--- src/rtl/tx_ethernet_if.sv ---
// Host-side request and payload handshake of the GMII frame transmitter.
interface tx_ethernet_if;
    logic [47:0] mac_addr;
    logic [47:0] tx_dst_mac;
    logic [15:0] tx_ethertype;
    logic [10:0] tx_len;
    logic        tx_start;
    logic        tx_payload_rd;
    logic [7:0]  tx_payload;
    logic        tx_busy;
    logic        tx_done_irq;

    modport master (
        output mac_addr, tx_dst_mac, tx_ethertype, tx_len, tx_start, tx_payload,
        input  tx_payload_rd, tx_busy, tx_done_irq
    );

    modport slave (
        input  mac_addr, tx_dst_mac, tx_ethertype, tx_len, tx_start, tx_payload,
        output tx_payload_rd, tx_busy, tx_done_irq
    );
endinterface

--- src/rtl/tx_ethernet.sv ---
// GMII Ethernet II transmitter: preamble, SFD, MAC header, payload, zero pad, CRC-32 FCS, IFG.
// States: IDLE | PRE | SFD | DST | SRC | TYPE | PAY | PAD | FCS | IFG; each names the octet registered onto TXD at the next edge.
module tx_ethernet #(
    parameter int          OCT         = 8,
    parameter logic [7:0]  PRE         = 8'b10101010,
    parameter logic [7:0]  SFD         = 8'b10101011,
    parameter int          MIN_PAYLOAD = 46,
    parameter int          MAX_PAYLOAD = 1500,
    parameter int          IFG         = 12
) (
    input  logic           TX_CLK,
    input  logic           rst,
    tx_ethernet_if.slave   host,
    output logic           TX_EN,
    output logic [OCT-1:0] TXD,
    output logic           TX_ER
);

    localparam logic [10:0] MIN_L = 11'(MIN_PAYLOAD);
    localparam logic [10:0] MAX_L = 11'(MAX_PAYLOAD);
    localparam logic [10:0] IFG_C = 11'(IFG - 1);

    typedef enum logic [3:0] {
        S_IDLE, S_PRE, S_SFD, S_DST, S_SRC, S_TYPE, S_PAY, S_PAD, S_FCS, S_IFG
    } state_t;

    state_t         state, state_nxt;
    logic [10:0]    cnt, cnt_nxt;
    logic           tc;
    logic [47:0]    dst_q, src_q;
    logic [15:0]    type_q;
    logic [10:0]    len_q, len_clamp;
    logic [31:0]    crc, crc_nxt;
    logic [OCT-1:0] octet;
    logic           en_nxt, busy_nxt, done_nxt, crc_en, rd, busy, done;

    function automatic logic [31:0] crc_step(input logic [31:0] c, input logic [OCT-1:0] d);
        logic [31:0] r;
        r = c ^ {24'h0, d};
        for (int i = 0; i < OCT; i++)
            r = r[0] ? ((r >> 1) ^ 32'hEDB88320) : (r >> 1);
        return r;
    endfunction

    assign tc        = (cnt == 11'd0);
    assign len_clamp = (host.tx_len > MAX_L) ? MAX_L : host.tx_len;
    assign crc_nxt   = crc_step(crc, octet);

    always_ff @(posedge TX_CLK) begin
        if (rst) begin
            state  <= S_IDLE;
            cnt    <= 11'd0;
            dst_q  <= 48'h0;
            src_q  <= 48'h0;
            type_q <= 16'h0;
            len_q  <= 11'd0;
            crc    <= 32'hFFFFFFFF;
            TXD    <= '0;
            TX_EN  <= 1'b0;
            busy   <= 1'b0;
            done   <= 1'b0;
        end else begin
            state <= state_nxt;
            cnt   <= cnt_nxt;
            TXD   <= octet;
            TX_EN <= en_nxt;
            busy  <= busy_nxt;
            done  <= done_nxt;
            if (state == S_IDLE && host.tx_start) begin
                dst_q  <= host.tx_dst_mac;
                src_q  <= host.mac_addr;
                type_q <= host.tx_ethertype;
                len_q  <= len_clamp;
                crc    <= 32'hFFFFFFFF;
            end else if (crc_en) begin
                crc <= crc_nxt;
            end
        end
    end

    always_comb begin
        state_nxt = state;
        cnt_nxt   = tc ? cnt : cnt - 11'd1;
        case (state)
            S_IDLE: if (host.tx_start) begin state_nxt = S_PRE; cnt_nxt = 11'd5; end
            S_PRE:  if (tc) state_nxt = S_SFD;
            S_SFD:  begin state_nxt = S_DST; cnt_nxt = 11'd5; end
            S_DST:  if (tc) begin state_nxt = S_SRC; cnt_nxt = 11'd5; end
            S_SRC:  if (tc) begin state_nxt = S_TYPE; cnt_nxt = 11'd1; end
            S_TYPE: if (tc) begin
                if (len_q == 11'd0) begin
                    state_nxt = S_PAD;
                    cnt_nxt   = MIN_L - 11'd1;
                end else begin
                    state_nxt = S_PAY;
                    cnt_nxt   = len_q - 11'd1;
                end
            end
            S_PAY:  if (tc) begin
                if (len_q < MIN_L) begin
                    state_nxt = S_PAD;
                    cnt_nxt   = MIN_L - 11'd1 - len_q;
                end else begin
                    state_nxt = S_FCS;
                    cnt_nxt   = 11'd3;
                end
            end
            S_PAD:  if (tc) begin state_nxt = S_FCS; cnt_nxt = 11'd3; end
            S_FCS:  if (tc) begin state_nxt = S_IFG; cnt_nxt = IFG_C; end
            S_IFG:  if (tc) state_nxt = S_IDLE;
            default: begin state_nxt = S_IDLE; cnt_nxt = 11'd0; end
        endcase
    end

    always_comb begin
        octet    = '0;
        en_nxt   = 1'b0;
        crc_en   = 1'b0;
        rd       = 1'b0;
        done_nxt = 1'b0;
        busy_nxt = busy;
        case (state)
            S_IDLE: if (host.tx_start) begin
                octet    = PRE;
                en_nxt   = 1'b1;
                busy_nxt = 1'b1;
            end
            S_PRE:  begin octet = PRE; en_nxt = 1'b1; end
            S_SFD:  begin octet = SFD; en_nxt = 1'b1; end
            S_DST:  begin octet = dst_q[{cnt[2:0], 3'b000} +: 8]; en_nxt = 1'b1; crc_en = 1'b1; end
            S_SRC:  begin octet = src_q[{cnt[2:0], 3'b000} +: 8]; en_nxt = 1'b1; crc_en = 1'b1; end
            S_TYPE: begin octet = type_q[{cnt[0], 3'b000} +: 8]; en_nxt = 1'b1; crc_en = 1'b1; end
            S_PAY:  begin octet = host.tx_payload; rd = 1'b1; en_nxt = 1'b1; crc_en = 1'b1; end
            S_PAD:  begin en_nxt = 1'b1; crc_en = 1'b1; end
            // FCS goes out low byte first from the CRC frozen after the last data octet
            S_FCS:  begin octet = ~crc[{~cnt[1:0], 3'b000} +: 8]; en_nxt = 1'b1; end
            S_IFG:  begin
                done_nxt = (cnt == IFG_C);
                if (tc) busy_nxt = 1'b0;
            end
            default: ;
        endcase
    end

    assign host.tx_payload_rd = rd;
    assign host.tx_busy       = busy;
    assign host.tx_done_irq   = done;
    assign TX_ER              = 1'b0;

endmodule

--- src/flat_wrapper.sv ---
// flat-port wrapper written by rule: the top's interface ports become plain ports
module tx_ethernet_flat 
#(
    parameter int          OCT         = 8,
    parameter logic [7:0]  PRE         = 8'b10101010,
    parameter logic [7:0]  SFD         = 8'b10101011,
    parameter int          MIN_PAYLOAD = 46,
    parameter int          MAX_PAYLOAD = 1500,
    parameter int          IFG         = 12
)
  (TX_CLK, rst, TX_EN, TXD, TX_ER, host_mac_addr, host_tx_dst_mac, host_tx_ethertype, host_tx_len, host_tx_start, host_tx_payload, host_tx_payload_rd, host_tx_busy, host_tx_done_irq);
  tx_ethernet_if host_i ();
  input  logic TX_CLK;
  input  logic rst;
  output logic TX_EN;
  output logic [OCT-1:0] TXD;
  output logic TX_ER;
  input wire logic [$bits(host_i.mac_addr)-1:0] host_mac_addr;
  input wire logic [$bits(host_i.tx_dst_mac)-1:0] host_tx_dst_mac;
  input wire logic [$bits(host_i.tx_ethertype)-1:0] host_tx_ethertype;
  input wire logic [$bits(host_i.tx_len)-1:0] host_tx_len;
  input wire logic [$bits(host_i.tx_start)-1:0] host_tx_start;
  input wire logic [$bits(host_i.tx_payload)-1:0] host_tx_payload;
  output wire logic [$bits(host_i.tx_payload_rd)-1:0] host_tx_payload_rd;
  output wire logic [$bits(host_i.tx_busy)-1:0] host_tx_busy;
  output wire logic [$bits(host_i.tx_done_irq)-1:0] host_tx_done_irq;
  assign host_i.mac_addr = host_mac_addr;
  assign host_i.tx_dst_mac = host_tx_dst_mac;
  assign host_i.tx_ethertype = host_tx_ethertype;
  assign host_i.tx_len = host_tx_len;
  assign host_i.tx_start = host_tx_start;
  assign host_i.tx_payload = host_tx_payload;
  assign host_tx_payload_rd = host_i.tx_payload_rd;
  assign host_tx_busy = host_i.tx_busy;
  assign host_tx_done_irq = host_i.tx_done_irq;
  tx_ethernet #(.OCT(OCT), .PRE(PRE), .SFD(SFD), .MIN_PAYLOAD(MIN_PAYLOAD), .MAX_PAYLOAD(MAX_PAYLOAD), .IFG(IFG)) u_core (.TX_CLK(TX_CLK), .rst(rst), .host(host_i), .TX_EN(TX_EN), .TXD(TXD), .TX_ER(TX_ER));
endmodule
--- config.mk ---
export PLATFORM = asap7
export DESIGN_NAME = tx_ethernet_flat
export DESIGN_NICKNAME = d
export VERILOG_FILES = /design/src/rtl/tx_ethernet_if.sv /design/src/rtl/tx_ethernet.sv /design/src/flat_wrapper.sv
export SDC_FILE = /design/constraint.sdc
export NUM_CORES = 1
export LEC_CHECK = 0
export BUFFER_PORTS_ARGS = -buffer_cell BUFx4_ASAP7_75t_R
export CORE_MARGIN = 2.5
export CORE_UTILIZATION = 50
export CORNER = BC
export DETAILED_ROUTE_END_ITERATION = 16
export GPL_TIMING_DRIVEN = 0
export PLACE_DENSITY = 0.79
export RECOVER_POWER = 25
export SLEW_MARGIN = 20
export SYNTH_ARGS = -nofsm -noshare
export SYNTH_HDL_FRONTEND = slang
export SYNTH_SLANG_ARGS = --single-unit
--- constraint.sdc ---
# times in ps, capacitances in fF
create_clock -name TX_CLK -period 800 [get_ports TX_CLK]
set_input_delay 40 -clock TX_CLK [delete_from_list [all_inputs] [get_ports TX_CLK]]
set_output_delay 40 -clock TX_CLK [all_outputs]
set_load 2 [all_outputs]
==> flow_summary.json, run 1 <==
{
  "async_flop_share": 0,
  "die_y_um": 22.7,
  "netlist_area_um2": 157,
  "wl_um": 4600,
  "crit_path_max_fanout": 10,
  "initialDrtViolationCount": 517,
  "place_area_um2": 176,
  "pre_cts_slack_ps": 441,
  "crit_chain": "BUFx2, AND4x1, BUFx2, AOI221x1, NAND3x1, AO211x2, AND2x2, XNOR2x2, OR3x1, OA211x2",
  "drive_above_1_share": 0.493,
  "yosysSeqAreaShare": 0.336,
  "nFillCells": 1519,
  "powerDensity_nw_per_um2": 13400,
  "drtPass1Iterations": 5,
  "cts.sinks": 181,
  "critPathLaunchType": "flip-flop",
  "htreeDepth": 4,
  "stdcell_area_um2": 189,
  "slew_viol_final": 0,
  "synth-seq-cells": 181,
  "drv_cap": 0,
  "pin_count": 147,
  "grt_pass1_vias": 11600,
  "cts_root_buf": "BUFx4",
  "grt_max_degree": 18,
  "slew-limit-headroom": 0.758,
  "post-cts-setup-buffers": 0,
  "clock_latency_ps": 66,
  "worstPathArrival_ps": 434,
  "gp_congestion": 0.638,
  "grt_usage": 0.106,
  "timing.final.ws_setup_ps": 428,
  "areaGrowthSynthToFinish_pct": 20.0,
  "fin_crit_sh": 0.466,
  "synthDistinctLibCells": 44,
  "start_util": 0.516,
  "worst_pin_slew_ps": 77.3,
  "timing.final.crit_period_ps": 372,
  "end_kind": "flip-flop",
  "wl_per_cell_um": 2.83,
  "leakage_nw": 126,
  "ys.flop_type": "DFFHQNx1",
  "drc": 0,
  "fp.dieW_um": 22.7,
  "vias": 13200,
  "crit_top_cell": "BUFx2",
  "status": "completed",
  "syn_inst": 1222,
  "die-area_um2": 517,
  "hpwl_um": 3570,
  "cts_tree": "built",
  "path_class": "flip-flop to flip-flop",
  "cp.required_ps": 862,
  "finClkSkew_ps": 5.06,
  "cts_buffers": 17,
  "hold_class": "primary input to flip-flop",
  "crit_path_top_delay_cell": "DFFHQNx1",
  "fmax_mhz": 2680,
  "antenna_left": 0,
  "post_cts.resized_instances": 0,
  "ys_warn_count": 1,
  "hold_violations": 0,
  "core_area_um2": 305,
  "layout.nets": 1617,
  "numPortBuffers": 144,
  "n_antenna_cell": 0,
  "syn_area_per_cell_um2": 0.129,
  "finalSetupViolCount": 0,
  "syn_nets": 1356,
  "vdd_drop_max_uv": 3940,
  "vias_per_cell": 8.14,
  "max_stage_delay_ps": 54,
  "rsz0062_at_grt": "no",
  "overflow": 0,
  "fin_tns_setup_ps": 0,
  "clk_pin_slew_worst_paths_ps": 15,
  "clockBufferDepth": 2,
  "grt_pass1_wl_um": 6760,
  "num_rows": 64
}
==> worst max-delay path, delay by kind of cell, from the launching register on <==
family	cells	cell delay, ps
flip-flops	1	54
XOR/XNOR	1	29
AO/OA/AOI/OAI	3	96
AND/OR/NAND/NOR	4	121
buffers and inverters	2	63
==> layout by cell type (no fill, tap or decap), types with 14 or more instances in the layout <==
cell      instances
AND2x2           43
AND3x1           32
AND4x1           19
AO211x2          14
AO21x1           62
AO221x1          18
BUFx10           16
BUFx2           171
BUFx4           145
DFFHQNx1        181
INVx1            91
NAND2x1         209
NOR2x1           17
OA211x2         171
OA21x2           36
OAI21x1          31
OR2x2            34
OR3x1            43
XNOR2x2          45
==> power by group <==
part           internal (mW)  switching, mW
Sequential             0.546          0.108
Clock                  0.167          0.148
Combinational          0.803          0.767
Total                   1.52           1.02
==> metal layers <==
| metal | track usage | share of wire | vias to the layer above | wire (µm) |
|---|---|---|---|---|
| M6 | 0 | 0.00043 | 0 | 2 |
| M2 | 0.228 | 0.33 | 7104 | 1530 |
| M3 | 0.208 | 0.47 | 1119 | 2170 |
| M7 | 0 | 0 | - | 0 |
| M1 | - | - | 4852 | - |
| M5 | 0.0329 | 0.046 | 4 | 210 |
| M4 | 0.0476 | 0.15 | 147 | 692 |
==> stage by stage <==
stage                     std cells  utilization  power (mW)  hold slack [ps]
after global routing           1624        0.619        2.60            0.431
after floorplan                1222            -        1.99             37.7
after global placement         1494        0.576        2.19             38.9
after CTS                      1624        0.619        2.52             2.19
final                          1624        0.619        2.54             3.85
after detailed placement       1494        0.576        2.20             39.2
==> timing repair <==
| action | in CTS | in global routing |
|---|---|---|
| hold endpoints to repair | 98 | 0 |
| setup endpoints to repair | 0 | 0 |
| hold buffers | 98 | 0 |
==> state kept, by name, indices dropped and copies added, names as in the netlist, 4 cells and up <==
signal,flops
u_core.TXD,8
u_core.cnt,11
u_core.crc,32
u_core.dst_q,48
u_core.len_q,11
u_core.src_q,48
u_core.state,4
u_core.type_q,16
==> path summary, 6_finish.rpt <==
| kind | cells after the start | slack (ps) | startpoint | endpoint |
|---|---|---|---|---|
| min | 4 | 4 | host_tx_len[8] | u_core.len_q[8] |
| max reg2reg | 10 | 428 | u_core.state[1] | u_core.crc[19] |
| min reg2reg | 1 | 40 | u_core.cnt[10] | u_core.cnt[10] |
| max | 10 | 428 | u_core.state[1] | u_core.crc[19] |
==> Yosys cell counts (all sizes together) (2+ instances only) <==
library cell,instances,share of area
OR5,2,0.0015
AO221,18,0.017
AO211,14,0.021
OAI21,31,0.023
AND4,19,0.012
AND2,43,0.024
INV,94,0.026
OA31,6,0.0083
AO31,5,0.0074
DFFHQN,181,0.34
OR3,44,0.025
AO222,2,0.0022
OA21,36,0.023
XOR2,3,0.0031
AOI221,3,0.0039
AO22,3,0.0025
AO33,10,0.0093
NOR2,18,0.010
AOI22,2,0.0019
BUF,88,0.044
AND3,33,0.018
OA211,171,0.13
AND5,3,0.0022
AO32,10,0.0074
AO21,62,0.034
OR2,34,0.019
AOI21,11,0.0082
NAND2,209,0.12
AOI211,2,0.0022
NOR3,5,0.0051
XNOR2,47,0.048
OR4,5,0.0032
NAND3,6,0.0061
==> cell type report <==
| cell class | instances | area, µm² | area share |
|---|---|---|---|
| inverter | 94 | 4.16 | 0.0220 |
| sequential | 181 | 52.8 | 0.280 |
| multi-input combinational | 858 | 93.3 | 0.494 |
| clock buffer | 21 | 4.39 | 0.0232 |
| tap | 128 | 3.73 | 0.0198 |
| buffer | 88 | 6.90 | 0.0365 |
| tie | 1 | 0.0437 | 0.000232 |
| clock inverter | 11 | 1.65 | 0.00873 |
| timing repair buffer | 242 | 21.8 | 0.116 |
==> kinds of logic (layout without fill, tap and decap cells) <==
| group | count (synthesis) | count (layout) | synth area share |
|---|---|---|---|
| AND/OR/NAND/NOR | 421 | 421 | 0.243 |
| AO/OA/AOI/OAI | 386 | 386 | 0.298 |
| buffers and inverters | 182 | 456 | 0.0708 |
| flip-flops | 181 | 181 | 0.336 |
| XOR/XNOR | 50 | 50 | 0.0512 |
| adder cells (fa/ha/maj) | 1 | 1 | 0.000834 |
| other | 1 | 1 | 0.000278 |
No activity file was read; power rests on OpenSTA's default activity.
==> run 2, diff against run 1 <==
clock period = 370 ps   (was 800 ps; I/O delays follow)
==> flow_summary.json, run 2 (synthesis results as in run 1) <==
{
  "vdd_drop_max_uv": 8520,
  "grt_pass1_wl_um": 7520,
  "fmax_mhz": 2740,
  "cp.required_ps": 432,
  "final-seq-area_um2": 52.8,
  "powerDensity_nw_per_um2": 27700,
  "drc": 0,
  "die-area_um2": 517,
  "multiInputGateArea_um2": 93.3,
  "nFillCells": 1325,
  "vias_per_cell": 7.96,
  "finalNonFillerCells": 1849,
  "grt_max_degree": 18,
  "areaGrowthSynthToFinish_pct": 30.5,
  "fp.dieW_um": 22.7,
  "cts_root_buf": "BUFx4",
  "start_util": 0.516,
  "slew_viol_final": 0,
  "post-route-util": 0.673,
  "layout.nets": 1842,
  "drv_cap": 0,
  "final_common_cell": "BUFx2",
  "pin_count": 147,
  "finClkSkew_ps": 6.29,
  "crit_path_max_fanout": 10,
  "fin_crit_sh": 0.987,
  "worstSetupStartpoint": "u_core.state[0]",
  "pre_cts_slack_ps": 10.6,
  "numPortBuffers": 144,
  "gp_congestion": 0.638,
  "grt_usage": 0.117,
  "min-delay-start": "host_tx_dst_mac[18]",
  "clk_pin_slew_worst_paths_ps": 14,
  "wl_per_cell_um": 2.83,
  "rsz0062_at_grt": "no",
  "n_antenna_cell": 0,
  "finalSetupViolCount": 0,
  "slew-limit-headroom": 0.763,
  "antenna_left": 0,
  "hold_ws_ps": 2.65,
  "clock_latency_ps": 67,
  "timing.final.ws_setup_ps": 4.92,
  "timing.final.crit_period_ps": 365,
  "overflow": 0,
  "leakage_nw": 137,
  "drtPass1Iterations": 4,
  "path_class": "flip-flop to flip-flop",
  "critPathLaunchType": "flip-flop",
  "num_rows": 64,
  "core_area_um2": 305,
  "hold_class": "primary input to flip-flop",
  "fin_tns_setup_ps": 0,
  "r2r-start": "u_core.state[0]",
  "cts_buffers": 17,
  "wl_um": 5240,
  "final_cell_mix": "BUFx2, NAND2x1, DFFHQNx1",
  "clockBufferDepth": 2,
  "place_area_um2": 176,
  "worstPathArrival_ps": 427,
  "die_y_um": 22.7,
  "hpwl_um": 3570,
  "finalPower_mw": 5.68,
  "htreeDepth": 4,
  "cts_tree": "built",
  "hold_violations": 0,
  "cts.sinks": 181,
  "status": "completed",
  "stdcell_area_um2": 205,
  "placed_cells": 1494,
  "initialDrtViolationCount": 517,
  "drive_above_1_share": 0.560,
  "grt_pass1_vias": 13100,
  "worst_pin_slew_ps": 75.8,
  "vias": 14700,
  "end_kind": "flip-flop",
  "largest_registers": "u_core.dst_q (48), u_core.src_q (48), u_core.crc (32)"
}
## run 2: layer usage
layer  track usage  up-vias  routed length [µm]
M7               0        -                   0
M6               0        0                   7
M5          0.0385        6                 254
M4          0.0512      202                 807
M3           0.242     1497                2570
M2           0.239     7717                1600
M1               -     5302                   -
## run 2: final timing paths
path	to	slack (ps)	cells past startpoint
max	u_core.crc[19]	5	10
min	u_core.dst_q[18]	3	4
max reg2reg	u_core.crc[19]	5	10
min reg2reg	u_core.cnt[10]	40	1
## run 2: final cells by class
type | count | area share
inverters | 94 | 0.0202
well taps | 128 | 0.0182
clock buffers | 21 | 0.0214
flip-flops and latches | 181 | 0.257
clock inverters | 11 | 0.00803
repair buffers | 467 | 0.186
tie cells | 1 | 0.000213
plain buffers | 88 | 0.0338
multi-input cells | 858 | 0.455
## run 2: repair_timing
action / in CTS / in global routing
resized for setup: 0 / 0
hold buffers: 306 / 17
hold endpoints to repair: 128 / 17
setup buffers: 0 / 0
## run 2: worst max-delay path, cell delays in order (launching register included)
cell,delay (ps)
DFFHQNx1,51
BUFx2,31
AND4x1,44
BUFx3,28
AOI221x1,39
NAND3x1,33
AO211x2,29
AND2x2,25
XNOR2x2,29
OR3x1,20
OA211x2,25
## run 2: power breakdown
| group | internal [mW] | switching, mW |
|---|---|---|
| clock | 0.360 | 0.326 |
| sequential | 1.18 | 0.240 |
| combinational | 1.84 | 1.73 |
| total | 3.38 | 2.30 |
==> run 3, diff against run 2 <==
CTS_BUF_LIST = BUFx2_ASAP7_75t_R   (was unset)
==> flow_summary.json, run 3 (synthesis results as in run 1) <==
{
  "status": "completed",
  "clock_latency_ps": 73,
  "end_kind": "flip-flop",
  "pin_count": 147,
  "start_util": 0.516,
  "max_stage_delay_ps": 61,
  "wl_per_cell_um": 2.81,
  "largest_registers": "u_core.dst_q (48), u_core.src_q (48), u_core.crc (32)",
  "drtPass1Iterations": 4,
  "final_cell_mix": "BUFx2, NAND2x1, DFFHQNx1",
  "nFillCells": 1323,
  "crit_path_max_fanout": 10,
  "crit_path_top_delay_cell": "DFFHQNx1",
  "vias_per_cell": 7.91,
  "antenna_left": 0,
  "combPwrFrac": 0.664,
  "die_y_um": 22.7,
  "worstPathArrival_ps": 433,
  "grt_pass1_wl_um": 7420,
  "core_area_um2": 305,
  "layout.nets": 1881,
  "cp.required_ps": 435,
  "hold_violations": 0,
  "die-area_um2": 517,
  "worst_pin_slew_ps": 75.2,
  "cp_num_buf_inv": 2,
  "grt_pass1_vias": 13000,
  "wl_m2_um": 1610,
  "drv_cap": 0,
  "reg2reg_depth": 10,
  "fin_crit_sh": 0.995,
  "overflow": 0,
  "finalSetupViolCount": 0,
  "slew-limit-headroom": 0.765,
  "netSwitchingPower_mw": 2.29,
  "initialDrtViolationCount": 450,
  "n_antenna_cell": 0,
  "wl_m4_um": 845,
  "drive_above_1_share": 0.570,
  "cts_tree": "built",
  "crit_cells": 10,
  "critPathLaunchType": "flip-flop",
  "grt_usage": 0.116,
  "internal_power_mw": 3.15,
  "crit_chain": "BUFx4f, AND4x2, BUFx2, AOI221x1, NAND3x1, AO211x2, AND2x2, XNOR2x2, OR3x1, OA211x2",
  "wl_m3_um": 2570,
  "vdd_drop_max_uv": 8440,
  "areaGrowthSynthToFinish_pct": 30.5,
  "clkPwrFrac": 0.075,
  "leakage_nw": 135,
  "cts_root_buf": "BUFx2",
  "path_class": "flip-flop to flip-flop",
  "final_common_cell": "BUFx2",
  "numPortBuffers": 144,
  "cts_buffers": 17,
  "timing.final.crit_period_ps": 368,
  "fp.dieW_um": 22.7,
  "powerDensity_nw_per_um2": 26500,
  "drc": 0,
  "hpwl_um": 3570,
  "gp_congestion": 0.638,
  "clockBufferDepth": 2,
  "post-cts-setup-buffers": 0,
  "finClkSkew_ps": 12.0,
  "hold_class": "primary input to flip-flop",
  "num_rows": 64,
  "slew_viol_final": 0,
  "power_frac_seq": 0.261,
  "swShare": 0.421,
  "htreeDepth": 4,
  "clk_pin_slew_worst_paths_ps": 41,
  "critPathTopFamily": "simple AND/OR/NAND/NOR gates",
  "min_path_cells": 5,
  "cts.sinks": 181,
  "hold_ws_ps": 4.39,
  "grt_max_degree": 18,
  "fmax_mhz": 2720,
  "vias": 14900,
  "wl_um": 5310,
  "post-route-util": 0.673
}
-- run 3: metal layers --
metal,vias up,part of all wire,global-route usage
M1,5380,-,-
M2,7754,0.30,0.239
M3,1577,0.48,0.237
M4,218,0.16,0.0506
M5,4,0.054,0.0365
M6,0,0,0
M7,-,0,0
-- run 3: power by group through the flow --
stage	registers, mW	clock network, mW	logic [mW]
6_report	1.42	0.409	3.61
5_1_grt	1.43	0.423	3.70
4_1_cts	1.41	0.400	3.51
3_5_place_dp	1.44	0	3.32
3_3_place_gp	1.44	0	3.30
2_1_floorplan	1.39	0	2.92
-- run 3: final timing paths --
kind	start	end	slack [ps]
worst min register to register	u_core.cnt[10]	u_core.cnt[10]	41
worst min-delay path	host_mac_addr[27]	u_core.src_q[27]	4
worst max register to register	u_core.state[1]	u_core.crc[19]	2
worst max-delay path	u_core.state[1]	u_core.crc[19]	2
-- run 3: cell type report --
cell class	count	area (µm²)	share of cell area
Tie cell	1	0.0437	0.000213
Timing Repair Buffer	506	41.1	0.200
Tap cell	128	3.73	0.0182
Inverter	94	4.16	0.0202
Clock buffer	17	1.24	0.00604
Multi-Input combinational cell	858	93.3	0.455
Buffer	88	6.95	0.0339
Clock inverter	15	1.91	0.00931
Sequential cell	181	52.8	0.257
-- run 3: repair_timing --
action	4_1_cts	5_1_grt
resized for setup	0	1
endpoints found under the hold margin	129	34
hold buffers	306	56
endpoints found under the setup margin	0	1
-- run 3: through the flow --
step	power, mW	std cells	setup WS (ps)	setup TNS (ps)	cell area [µm²]
global route	5.55	1888	-0.984	-0.984	205
finish	5.44	1888	1.86	0	205
CTS	5.31	1832	10.6	0	201
detailed placement	4.76	1494	10.6	0	176
global placement	4.74	1494	13.5	0	176
floorplan	4.31	1222	45.1	0	157
-- run 3: worst min-delay path: cells and delay by family --
| family | cells | cell delay [ps] |
|---|---|---|
| buffers and inverters | 4 | 53 |
| AOI/OAI and AO/OA | 1 | 20 |
